===== config.mk =====
export PLATFORM = ihp-sg13g2
export DESIGN_NAME = multicycle_control_fsm
export DESIGN_NICKNAME = d
export VERILOG_FILES = /design/src/rtl/multicycle_control_fsm.sv
export SDC_FILE = /design/constraint.sdc
export NUM_CORES = 1
export LEC_CHECK = 0
export BUFFER_PORTS_ARGS = -buffer_cell sg13g2_buf_1
export CAP_MARGIN = 5
export CORE_AREA = 18 18 84 87
export CTS_CLUSTER_DIAMETER = 40
export CTS_CLUSTER_SIZE = 8
export DETAILED_ROUTE_END_ITERATION = 10
export DIE_AREA = 0 0 102 105
export PLACE_DENSITY_LB_ADDON = 0.15
export RECOVER_POWER = 25
export SLEW_MARGIN = 0
export SYNTH_ARGS = -nofsm -noshare
export SYNTH_HDL_FRONTEND = slang
export SYNTH_SLANG_ARGS = --single-unit

===== constraint.sdc =====
create_clock -name clk -period 1.75 [get_ports clk]
set_input_delay 0.0875 -clock clk [delete_from_list [all_inputs] [get_ports clk]]
set_output_delay 0.0875 -clock clk [all_outputs]
set_load 0.02 [all_outputs]

===== src/rtl/multicycle_control_fsm.sv =====
// multicycle_control_fsm: control unit sequencing the multicycle RV32I datapath
// through fetch, decode, execute, memory access and write-back.
//
// Optional feature macro: MULTICYCLE_JUMP_EN (adds the JAL/JALR states).
//
// Ports:
//   clk, reset            : clock, synchronous active-high reset
//   opcode, funct3, zero  : instruction fields and ALU zero flag
//   mem_ready             : memory completes the current access this cycle
//   pc_hold, ir_write     : PC hold (1 = keep), instruction-register load
//   i_or_d                : memory address select (0 PC, 1 ALU out)
//   mem_read, mem_write   : memory strobes
//   reg_write             : register-file write enable
//   alu_src_a/b, alu_op   : ALU operand selects and operation
//   pc_src, mem_to_reg    : next-PC and write-back selects
//   fault                 : sticky fault code (01 illegal, 10 timeout)
//   state                 : current state encoding for debug
module multicycle_control_fsm #(
   parameter int unsigned MEM_WAIT_MAX = 15
) (
   input  logic       clk,
   input  logic       reset,
   input  logic [6:0] opcode,
   input  logic [2:0] funct3,
   input  logic       zero,
   input  logic       mem_ready,
   output logic       pc_hold,
   output logic       ir_write,
   output logic       i_or_d,
   output logic       mem_read,
   output logic       mem_write,
   output logic       reg_write,
   output logic [1:0] alu_src_a,
   output logic [1:0] alu_src_b,
   output logic [1:0] alu_op,
   output logic [1:0] pc_src,
   output logic [1:0] mem_to_reg,
   output logic [1:0] fault,
   output logic [3:0] state
);

   localparam int unsigned CNT_W = 8;
   localparam logic [CNT_W-1:0] WAIT_MAX = CNT_W'(MEM_WAIT_MAX);

   localparam logic [6:0] OP_LOAD  = 7'b0000011;
   localparam logic [6:0] OP_STORE = 7'b0100011;
   localparam logic [6:0] OP_R     = 7'b0110011;
   localparam logic [6:0] OP_I     = 7'b0010011;
   localparam logic [6:0] OP_BR    = 7'b1100011;
   localparam logic [6:0] OP_JAL   = 7'b1101111;
   localparam logic [6:0] OP_JALR  = 7'b1100111;

   localparam logic [1:0] FAULT_ILLEGAL = 2'b01;
   localparam logic [1:0] FAULT_TIMEOUT = 2'b10;

   typedef enum logic [3:0] {
      FETCH     = 4'd0,
      DECODE    = 4'd1,
      MEM_ADDR  = 4'd2,
      MEM_READ  = 4'd3,
      MEM_WB    = 4'd4,
      MEM_WRITE = 4'd5,
      EXEC_R    = 4'd6,
      EXEC_I    = 4'd7,
      ALU_WB    = 4'd8,
      BRANCH    = 4'd9,
      JAL       = 4'd10,
      JALR      = 4'd11,
      ERROR     = 4'd12
   } state_e;

   state_e           state_q, state_d;
   logic [CNT_W-1:0] cnt_q, cnt_d;
   logic [1:0]       fault_q, fault_d;
   logic             wait_st;
   logic             timeout;

   // A memory wait that has used up its budget, unless ready arrives this cycle.
   assign wait_st = (state_q == FETCH) || (state_q == MEM_READ) || (state_q == MEM_WRITE);
   assign timeout = wait_st && !mem_ready && (cnt_q == WAIT_MAX);

   // State, wait counter and sticky fault registers.
   always_ff @(posedge clk) begin
      if (reset) begin
         state_q <= FETCH;
         cnt_q   <= '0;
         fault_q <= 2'b00;
      end else begin
         state_q <= state_d;
         cnt_q   <= cnt_d;
         fault_q <= fault_d;
      end
   end

   // Next-state and datapath control decode.
   always_comb begin
      state_d    = state_q;
      fault_d    = fault_q;
      pc_hold    = 1'b1;
      ir_write   = 1'b0;
      i_or_d     = 1'b0;
      mem_read   = 1'b0;
      mem_write  = 1'b0;
      reg_write  = 1'b0;
      alu_src_a  = 2'b00;
      alu_src_b  = 2'b00;
      alu_op     = 2'b00;
      pc_src     = 2'b00;
      mem_to_reg = 2'b00;

      case (state_q)
         FETCH: begin
            mem_read  = 1'b1;
            alu_src_b = 2'b01;
            ir_write  = mem_ready;
            pc_hold   = !mem_ready;
            if (mem_ready) state_d = DECODE;
         end
         DECODE: begin
            alu_src_a = 2'b01;
            alu_src_b = 2'b10;
            case (opcode)
               OP_LOAD, OP_STORE: state_d = MEM_ADDR;
               OP_R:              state_d = EXEC_R;
               OP_I:              state_d = EXEC_I;
               OP_BR:             state_d = BRANCH;
`ifdef MULTICYCLE_JUMP_EN
               OP_JAL:            state_d = JAL;
               OP_JALR:           state_d = JALR;
`endif
               default: begin
                  state_d = ERROR;
                  fault_d = FAULT_ILLEGAL;
               end
            endcase
         end
         MEM_ADDR: begin
            alu_src_a = 2'b10;
            alu_src_b = 2'b10;
            state_d   = opcode[5] ? MEM_WRITE : MEM_READ;
         end
         MEM_READ: begin
            mem_read = 1'b1;
            i_or_d   = 1'b1;
            if (mem_ready) state_d = MEM_WB;
         end
         MEM_WB: begin
            reg_write  = 1'b1;
            mem_to_reg = 2'b01;
            state_d    = FETCH;
         end
         MEM_WRITE: begin
            mem_write = 1'b1;
            i_or_d    = 1'b1;
            if (mem_ready) state_d = FETCH;
         end
         EXEC_R: begin
            alu_src_a = 2'b10;
            alu_op    = 2'b10;
            state_d   = ALU_WB;
         end
         EXEC_I: begin
            alu_src_a = 2'b10;
            alu_src_b = 2'b10;
            alu_op    = 2'b10;
            state_d   = ALU_WB;
         end
         ALU_WB: begin
            reg_write = 1'b1;
            state_d   = FETCH;
         end
         BRANCH: begin
            alu_src_a = 2'b10;
            alu_op    = 2'b01;
            pc_src    = 2'b01;
            if (funct3 == 3'b000 || funct3 == 3'b001) begin
               // beq takes on zero, bne on non-zero
               pc_hold = !(funct3[0] ^ zero);
               state_d = FETCH;
            end else begin
               state_d = ERROR;
               fault_d = FAULT_ILLEGAL;
            end
         end
`ifdef MULTICYCLE_JUMP_EN
         JAL: begin
            reg_write  = 1'b1;
            mem_to_reg = 2'b10;
            pc_src     = 2'b01;
            pc_hold    = 1'b0;
            state_d    = FETCH;
         end
         JALR: begin
            alu_src_a  = 2'b10;
            alu_src_b  = 2'b10;
            pc_src     = 2'b10;
            pc_hold    = 1'b0;
            reg_write  = 1'b1;
            mem_to_reg = 2'b10;
            state_d    = FETCH;
         end
`endif
         ERROR: state_d = ERROR;
         default: begin
            state_d = ERROR;
            fault_d = FAULT_ILLEGAL;
         end
      endcase

      if (timeout) begin
         state_d = ERROR;
         fault_d = FAULT_TIMEOUT;
      end

      // Counter restarts on every state change.
      if (state_d != state_q) begin
         cnt_d = '0;
      end else if (wait_st && !mem_ready) begin
         cnt_d = cnt_q + CNT_W'(1);
      end else begin
         cnt_d = cnt_q;
      end
   end

   assign fault = fault_q;
   assign state = state_q;

endmodule


==> flow_metrics.tcl, run 1 <==
set metrics [dict create \
    nets 218 \
    syn_inst 154 \
    max_stage_delay_ps 290 \
    period_minus_slack_ps 1470 \
    synthesis.area_um2 2100 \
    cts-buffers-inserted 3 \
    dieArea_um2 10700 \
    cp.required_ps 1820 \
    p_per_area_nw_per_um2 287 \
    ir_drop_mv 2.53 \
    grt_first_pass_wirelength_um 6890 \
    rsz0062_at_grt "no" \
    insertion_delay_ps 170 \
    clockBufferDepth 2 \
    placedCellCount 198 \
    overflow 0 \
    vias 1175 \
    cp_num_buf_inv 3 \
    drv_fanout 0 \
    grt_usage_pct 5.66 \
    grt_max_degree 9 \
    cp_max_fo 8 \
    maxCapViolCount 0 \
    leakage_uw 0.134 \
    drc 0 \
    synth_ff_type "dfrbpq_1" \
    firstDrtPassIters 4 \
    start_util_pct 46.9 \
    drive_gt1_share_pct 3.47 \
    timing.fmax_mhz 681 \
    cts_tree "built" \
    grt_pass1_vias 1147 \
    vias_per_cell 5.82 \
    postCtsResizedCells 0 \
    crit_path_end_kind "flip-flop" \
    yosys_warnings 1 \
    clk_pin_slew_worst_paths_ps 70 \
    die_h_um 105 \
    fillers 281 \
    wl_per_cell_um 21.6 \
    yosys_register_bits 14 \
    crit_path_cell_trace "buf_1 > inv_1 > nor3_1 > nor3_1 > a221oi_1 > a221oi_1 > buf_2 > and2_1" \
    diodes 0 \
    multiInputGateArea_um2 1210 \
    avgSynthCellArea_um2 13.6 \
    final_max_slew_viol_count 0 \
    yosysSeqAreaShare_pct 32.7 \
    setup_viol_count_final 0 \
    hpwl_um 3550 \
    period_share_pct 83.9 \
    detail-route-antenna-nets 0 \
    final.setup.worst_slack_ps 282 \
    hold_viol_final 0 \
    worst_pin_slew_ps 286 \
    clock_skew_ps 2.12 \
    gp_congestion 0.567 \
    crit_path_start_kind "flip-flop" \
    clock_sinks 14 \
    regArea_um2 686 \
    ys_types 31 \
    core_um2 4470 \
    synth_largest_area_cell "dfrbpq_1" \
    slew_headroom_pct 88.6 \
    die_x_um 102 \
    cp_top_family "buffers and inverters" \
    place_ws_ps 70.8 \
    finalNonFillerCells 202 \
    antenna_found_initial 0 \
    portBuffers 33 \
    cts-root-buf "buf_2" \
    drt-total-wl_um 4350 \
    worstPathArrival_ps 1540 \
    area_growth_pct 14.1 \
    cts_max_level 1 \
    setup_tns_ps 0 \
    run_status "complete, no violations" \
    hold_class "input pin to flip-flop" \
    yosys-top-cells-area "dfrbpq_1 (33%), nor3_1 (7.8%), xor2_1 (6.2%)" \
    yosysTopAreaCellShare_pct 32.7 \
    dr.first_iter.drc_count 117 \
    tap_cells 0 \
    crit_slowest_cell "dfrbpq_1" \
    crit_type "flip-flop to flip-flop" \
    core.rowCount 18 \
    ios 36 \
]
logic make-up (layout without fill, tap and decap cells):
logic type / after synthesis / count (layout) / share of synthesized area, %
DFF: 14 / 14 / 32.7
AOI/OAI and AO/OA: 23 / 23 / 11.1
and+or+nand+nor: 83 / 83 / 37.4
xor gates and xnor gates: 11 / 11 / 7.61
muxes: 2 / 2 / 1.73
buffers and inverters: 19 / 53 / 8.82
other: 2 / 16 / 0.692
through the flow:
stage | cell area (µm²) | utilization (%) | hold WS [ps] | power (µW)
3_5_place_dp | 2360 | 52.7 | 275 | 601
2_1_floorplan | 2200 | - | 211 | 562
6_report | 2390 | 53.5 | 97.4 | 687
3_3_place_gp | 2360 | 52.7 | 272 | 600
4_1_cts | 2380 | 53.3 | 88.5 | 687
5_1_grt | 2390 | 53.5 | 103 | 715
cell usage in the layout (no fill, tap or decap), drive strengths merged:
cell and instances:
xnor2 2, inv 7, and3 2, a21o 1, buf 46, a22oi 2
or2 6, o21ai 7, tielo 2, nand2b 7, nand2 5, nor2b 4
tiehi 14, a21oi 11, a221oi 2, nand4 5, mux2 2, nand3 8
and2 10, xor2 9, nor4 3, and4 2, nor3 18, nand3b 3
dfrbpq 14, or4 1, nor2 9
state kept, by name (all words and copies together) (netlist names):
register,count
cnt_q,8
state,4
fault,2
synthesized netlist by cell type, drive strengths merged, types with 3 or more instances:
master,instances
xor2,9
nand2,5
nand4,5
nor3,18
a21oi,11
inv,7
nand3,8
or2,6
dfrbpq,14
nand3b,3
nor4,3
and2,10
nor2,9
nand2b,7
buf,12
nor2b,4
o21ai,7
cell type report:
type	instances	share of cell area, %
Clock buffer	3	1.14
Tie cell	16	4.85
Multi-Input combinational cell	119	50.6
Timing Repair Buffer	43	13.1
Sequential cell	14	28.7
Inverter	7	1.59
worst register-to-register path, stage delays in order (launching register included):
cell and delay (ps):
dfrbpq_1 290, buf_1 200, inv_1 150, nor3_1 180, nor3_1 110, a221oi_1 150, a221oi_1 70, buf_2 140
and2_1 90
final timing paths:
path / startpoint / endpoint / slack (ps) / cells past startpoint
worst min-delay path: reset / state[3]$_SDFF_PP0_ / 100 / 2
worst min register to register: fault[0]$_SDFFE_PP0P_ / fault[0]$_SDFFE_PP0P_ / 300 / 2
worst max-delay path: state[0]$_SDFF_PP0_ / cnt_q[1]$_SDFFE_PP0P_ / 280 / 8
worst max register to register: state[0]$_SDFF_PP0_ / cnt_q[1]$_SDFFE_PP0P_ / 280 / 8
power by group:
| group | switching [µW] | internal (µW) | total (µW) |
|---|---|---|---|
| combinational | 96.9 | 52.4 | 149 |
| clock | 56.8 | 34.4 | 91.3 |
| sequential | 6.53 | 440 | 446 |
timing repair:
action                     CTS  global route
setup buffers                0             1
hold endpoints to repair     0             0
hold buffers                 0             0
setup endpoints to repair    0             8
per-layer routing:
metal	vias up	wire length [µm]	share of wire, %	track usage, %
Metal1	623	-	-	-
Metal2	514	2320	53	16.2
Metal3	38	1820	42	7.75
Metal4	0	215	4.9	0.0472
Metal5	-	0	0	0
Power figures use the tool's default switching activity.
==> run 2: changes to the inputs <==
--- a/config.mk
+++ b/config.mk
@@ -5,13 +5,14 @@
 export SDC_FILE = /design/constraint.sdc
 export NUM_CORES = 1
 export LEC_CHECK = 0
+export ABC_AREA = 1
 export BUFFER_PORTS_ARGS = -buffer_cell sg13g2_buf_1
 export CAP_MARGIN = 5
-export CORE_AREA = 18 18 84 87
+export CORE_AREA = 18 18 85 88
 export CTS_CLUSTER_DIAMETER = 40
 export CTS_CLUSTER_SIZE = 8
 export DETAILED_ROUTE_END_ITERATION = 10
-export DIE_AREA = 0 0 102 105
+export DIE_AREA = 0 0 103 106
 export PLACE_DENSITY_LB_ADDON = 0.15
 export RECOVER_POWER = 25
 export SLEW_MARGIN = 0
==> constraint.sdc (replaced) <==
create_clock -name clk -period 1.3 [get_ports clk]
set_input_delay 0.065 -clock clk [delete_from_list [all_inputs] [get_ports clk]]
set_output_delay 0.065 -clock clk [all_outputs]
set_load 0.02 [all_outputs]
==> run 2 against run 1 <==
Against the previous run:
- cell count up 27%
- first-iteration DRC count down 25%
- clock power up 42%
- total power up 42%
==> flow_metrics.tcl, run 2 <==
set metrics [dict create \
    drc 0 \
    rr_worst_depth 12 \
    portBuffers 33 \
    power_frac_comb_pct 25.0 \
    area_growth_pct 32.9 \
    die_h_um 106 \
    ys_types 19 \
    whs_path_depth 2 \
    insertion_delay_ps 170 \
    final_max_slew_viol_count 0 \
    drive_gt1_share_pct 15.2 \
    dr.first_iter.drc_count 88 \
    netSwitchingFraction_pct 25.1 \
    start_util_pct 45.0 \
    crit_slowest_cell "dfrbpq_2" \
    worst_pin_slew_ps 148 \
    detail-route-antenna-nets 0 \
    die_x_um 103 \
    synth_ff_type "dfrbpq_1" \
    whs_ps 106 \
    yosysSeqAreaShare_pct 33.6 \
    synth_largest_area_cell "dfrbpq_1" \
    place_area_um2 2460 \
    run_status "complete, no violations" \
    power.internal_uw 729 \
    crit_path_end_kind "flip-flop" \
    firstDrtPassIters 4 \
    drv_fanout 0 \
    tap_cells 0 \
    power.switching_uw 244 \
    core_um2 4540 \
    cp_num_buf_inv 1 \
    clockBufferDepth 2 \
    setup_tns_ps 0 \
    overflow 0 \
    wl_per_cell_um 18.2 \
    maxCapViolCount 0 \
    grt_usage_pct 5.78 \
    gp_congestion 0.504 \
    fin_area_um2 2720 \
    finalPower_uw 973 \
    ios 36 \
    cpMostUsedCell "nand2_2" \
    avgSynthCellArea_um2 11.4 \
    crit_cells 12 \
    dieArea_um2 10900 \
    timing.fmax_mhz 776 \
    crit_path_start_kind "flip-flop" \
    finalNonFillerCells 256 \
    clk_pin_slew_worst_paths_ps 80 \
    antenna_found_initial 0 \
    crit_type "flip-flop to flip-flop" \
    cts-root-buf "buf_2" \
    largest_reg_flops 8 \
    final_cell_mix "buf_1 (60), nand2_1 (37), nor2_1 (26)" \
    placedCellCount 237 \
    clock_skew_ps 3.15 \
    clkPwrFrac_pct 13.3 \
    ir_drop_mv 5.07 \
    syn_inst 180 \
    ctsHoldBuffers 0 \
    cts_max_level 1 \
    vias 1266 \
    crit_path_cell_trace "nor2_2 > nand2_2 > nand2_2 > nor2_2 > nor2_2 > nand2_2 > nand2_2 > nand2_2 > nand2_1 > nand2_2 > buf_8 > nor3_1" \
    cts-buffers-inserted 3 \
    top_register "cnt_q" \
    final_common_cell "buf_1" \
    grt_max_degree 9 \
    cp.required_ps 1350 \
    worstPathArrival_ps 1340 \
    period_share_pct 99.1 \
    yosysTopAreaCellShare_pct 33.6 \
    p_per_area_nw_per_um2 358 \
    hpwl_um 3720 \
    ys_top_cells_by_count "nand2_1 (39), nor2_1 (30), inv_1 (23)" \
    yosysMostFrequentCell "nand2_1" \
    nets 272 \
    diodes 0 \
    cp_max_fo 8 \
    setup_viol_count_final 0 \
    cp_top_family "simple AND/OR/NAND/NOR gates" \
    grt_first_pass_wirelength_um 7160 \
    seqPwrFrac_pct 61.7 \
    max_stage_delay_ps 220 \
    leakage_uw 0.120 \
    yosys-top-cells-area "dfrbpq_1 (34%), nand2_1 (14%), nor2_1 (11%)" \
    hold_viol_final 0 \
    slew_headroom_pct 94.1 \
    vias_per_cell 4.95 \
    clock_sinks 14 \
    core.rowCount 18 \
    drt-total-wl_um 4650 \
    hold_class "input pin to flip-flop" \
    cts_tree "built" \
    yosys_register_bits 14 \
    synthesis.area_um2 2040 \
    rsz0062_at_grt "yes" \
    grt_pass1_vias 1259 \
    yosys_warnings 1 \
    period_minus_slack_ps 1290 \
]
## run 2: worst paths after layout
| path | from | end | slack, ps |
|---|---|---|---|
| worst max register to register | state[2]$_SDFF_PP0_ | cnt_q[5]$_SDFFE_PP0P_ | 10 |
| worst min-delay path | reset | state[0]$_SDFF_PP0_ | 110 |
| worst min register to register | fault[0]$_SDFFE_PP0P_ | fault[0]$_SDFFE_PP0P_ | 300 |
| worst max-delay path | state[2]$_SDFF_PP0_ | cnt_q[5]$_SDFFE_PP0P_ | 10 |
## run 2: per-layer routing
metal   vias up  routed length [µm]  track usage, %
Metal1      704                   -               -
Metal5        -                   0               0
Metal4        0                 235               0
Metal2      524                2630            16.8
Metal3       38                1790            7.75
## run 2: kinds of logic (layout without fill, tap and decap cells)
| logic type | count (synthesis) | after routing | synth area share (%) |
|---|---|---|---|
| XOR/XNOR | 8 | 8 | 5.68 |
| buffers and inverters | 29 | 91 | 8.44 |
| AO/OA/AOI/OAI | 14 | 14 | 6.22 |
| other | 2 | 16 | 0.710 |
| AND/OR/NAND/NOR | 113 | 113 | 45.4 |
| flip-flops | 14 | 14 | 33.6 |
## run 2: layout make-up
cell class / instances / area [µm²]
clock buffers: 3 / 27.2
fillers: 286 / 1820
inverters: 26 / 154
multi-input cells: 135 / 1240
flip-flops and latches: 14 / 693
tie cells: 16 / 116
repair buffers: 62 / 483
## run 2: power by group through the flow
| stage | registers [µW] | logic [µW] | clock network [µW] |
|---|---|---|---|
| after global routing | 599 | 269 | 148 |
| after floorplan | 617 | 124 | 0 |
| after detailed placement | 613 | 194 | 0 |
| final | 601 | 243 | 130 |
| after CTS | 600 | 201 | 131 |
| after global placement | 612 | 192 | 0 |
## run 2: repair_timing
action                     CTS  global route
setup endpoints to repair    8             8
setup buffers                8             8
gates resized for setup      4            14
pin swaps                    3             8
## run 2: metrics by stage
| step | utilization, % | worst slack (ps) |
|---|---|---|
| after floorplan | - | 17.9 |
| after global placement | 54.1 | -9.39 |
| after detailed placement | 54.1 | -68.2 |
| after CTS | 56.2 | 4.44 |
| after global routing | 59.8 | -80.8 |
| final | 59.8 | 12.1 |
## run 2: worst register-to-register path, delay by kind of cell, from the launching register on
family | cells | stage delay, ps
simple gates | 11 | 870
flops | 1 | 220
buf+inv | 1 | 90
==> run 3: changes to the inputs <==
--- a/config.mk
+++ b/config.mk
@@ -8,14 +8,14 @@
 export ABC_AREA = 1
 export BUFFER_PORTS_ARGS = -buffer_cell sg13g2_buf_1
 export CAP_MARGIN = 5
-export CORE_AREA = 18 18 85 88
+export CORE_AREA = 18 18 82 91
 export CTS_CLUSTER_DIAMETER = 40
 export CTS_CLUSTER_SIZE = 8
 export DETAILED_ROUTE_END_ITERATION = 10
-export DIE_AREA = 0 0 103 106
+export DIE_AREA = 0 0 100 109
 export PLACE_DENSITY_LB_ADDON = 0.15
 export RECOVER_POWER = 25
-export SLEW_MARGIN = 0
+export SLEW_MARGIN = 20
 export SYNTH_ARGS = -nofsm -noshare
 export SYNTH_HDL_FRONTEND = slang
 export SYNTH_SLANG_ARGS = --single-unit
==> run 3 against run 2 <==
Against the previous run:
- global-route usage increased by 0.11 points
- flip-flop and latch count unchanged
- first-iteration DRC count increased by 42%
- setup slack lost 9.2 ps
- cell area is 4.3% higher
- largest power group unchanged
==> flow_metrics.tcl, run 3 (synthesis gave the netlist of run 2 again) <==
set metrics [dict create \
    wl_per_cell_um 18.2 \
    cts_tree "built" \
    setup_viol_count_final 0 \
    final_max_slew_viol_count 0 \
    detail-route-antenna-nets 0 \
    cp.required_ps 1350 \
    hpwl_um 3780 \
    diodes 0 \
    clock_sinks 14 \
    place_area_um2 2510 \
    largest_reg_flops 8 \
    area_growth_pct 38.7 \
    timing.fmax_mhz 771 \
    grt_max_degree 9 \
    ir_drop_mv 7.80 \
    dieArea_um2 10900 \
    die_x_um 100 \
    rr_worst_depth 13 \
    period_minus_slack_ps 1300 \
    cp_top_family "simple AND/OR/NAND/NOR gates" \
    start_util_pct 44.9 \
    vias_per_cell 5.04 \
    endpoint "cnt_q[6]$_SDFFE_PP0P_" \
    cp_max_fo 6 \
    grt_util_metal3_pct 8.06 \
    finalPower_uw 1030 \
    final_cell_mix "buf_1 (67), nand2_1 (33), nor2_1 (22)" \
    firstDrtPassIters 4 \
    placedCellCount 245 \
    maxCapViolCount 0 \
    slew_headroom_pct 93.9 \
    hold_viol_final 0 \
    drc 0 \
    clockBufferDepth 2 \
    crit_type "flip-flop to flip-flop" \
    top_usage_layer "Metal2" \
    hold_class "input pin to flip-flop" \
    dr.first_iter.drc_count 125 \
    nets 282 \
    drv_fanout 0 \
    drive_gt1_share_pct 19.9 \
    crit_path_cell_trace "inv_2 > nor2_2 > nand2_2 > inv_4 > nor2_2 > nor2_2 > nand2_2 > nand2_2 > nand2_2 > nand2_2 > nand2_2 > buf_4 > nor3_1" \
    drt-total-wl_um 4850 \
    antenna_found_initial 0 \
    cp_num_buf_inv 3 \
    run_status "complete, no violations" \
    core_um2 4550 \
    globalRoutemetal4Util_pct 0 \
    critPathLaunch "state[0]$_SDFF_PP0_" \
    cts_max_level 1 \
    regToRegSetupSlack_ps 3 \
    crit_path_end_kind "flip-flop" \
    r2r-start "state[0]$_SDFF_PP0_" \
    clock_skew_ps 3.12 \
    crit_path_start_kind "flip-flop" \
    vias 1341 \
    portBuffers 33 \
    worstPathArrival_ps 1340 \
    grt_use_metal2_pct 16.2 \
    top_register "cnt_q" \
    setup_tns_ps 0 \
    whs_path_depth 2 \
    die_h_um 109 \
    tap_cells 0 \
    final_common_cell "buf_1" \
    gp_congestion 0.443 \
    insertion_delay_ps 170 \
    rsz0062_at_grt "yes" \
    fin_area_um2 2830 \
    max_stage_delay_ps 230 \
    grt_first_pass_wirelength_um 7300 \
    crit_slowest_cell "dfrbpq_2" \
    ios 36 \
    clk_pin_slew_worst_paths_ps 50 \
    cts-root-buf "buf_4" \
    cts-buffers-inserted 3 \
    grt_pass1_vias 1253 \
    leakage_uw 0.118 \
    finalNonFillerCells 266 \
    ctsHoldBuffers 0 \
    overflow 0 \
    p_per_area_nw_per_um2 363 \
    r2r-end "cnt_q[6]$_SDFFE_PP0P_" \
    worst_pin_slew_ps 153 \
    grt_usage_pct 5.88 \
    cpMostUsedCell "nand2_2" \
    crit_cells 13 \
    core.rowCount 19 \
    period_share_pct 99.8 \
]
-- run 3: worst min-delay path by stage --
stage                             to  slack, ps                  start
2_1_floorplan    state[2]$_SDFF_PP0_        120                  reset
3_3_place_gp   fault[0]$_SDFFE_PP0P_        280  fault[0]$_SDFFE_PP0P_
3_5_place_dp   fault[0]$_SDFFE_PP0P_        280  fault[0]$_SDFFE_PP0P_
4_1_cts          state[3]$_SDFF_PP0_        100                  reset
5_1_grt          state[3]$_SDFF_PP0_        120                  reset
6_report         state[3]$_SDFF_PP0_        100                  reset
-- run 3: metal layers --
| metal | wire length [µm] | vias up |
|---|---|---|
| Metal1 | - | 723 |
| Metal2 | 2830 | 585 |
| Metal3 | 1800 | 33 |
| Metal4 | 213 | 0 |
| Metal5 | 0 | - |
-- run 3: final cells by class --
cell class	instances	area, µm²
fill	267	1720
timing repair buffer	72	552
clock buffer	3	43.5
tie	16	116
sequential	14	693
inverter	26	154
multi-input combinational	135	1280
-- run 3: what timing repair did --
| action | CTS | global route |
|---|---|---|
| pin swaps | 3 | 16 |
| setup buffers | 4 | 14 |
| gates resized for setup | 7 | 24 |
| setup endpoints to repair | 8 | 8 |
-- run 3: metrics by stage --
stage / hold WS, ps / setup WS [ps] / util [%]
2_1_floorplan: 118 / 17.9 / -
3_3_place_gp: 276 / -1.26 / 55.3
3_5_place_dp: 276 / -48.4 / 55.3
4_1_cts: 99.6 / -7.85 / 57.5
5_1_grt: 123 / -106 / 62.3
6_report: 103 / 2.89 / 62.3
-- run 3: power breakdown --
part           switching, µW  internal, µW  total [µW]
clock network           83.2          85.1         168
logic                    158          96.3         254
registers               7.61           598         606
total                    248           780        1030
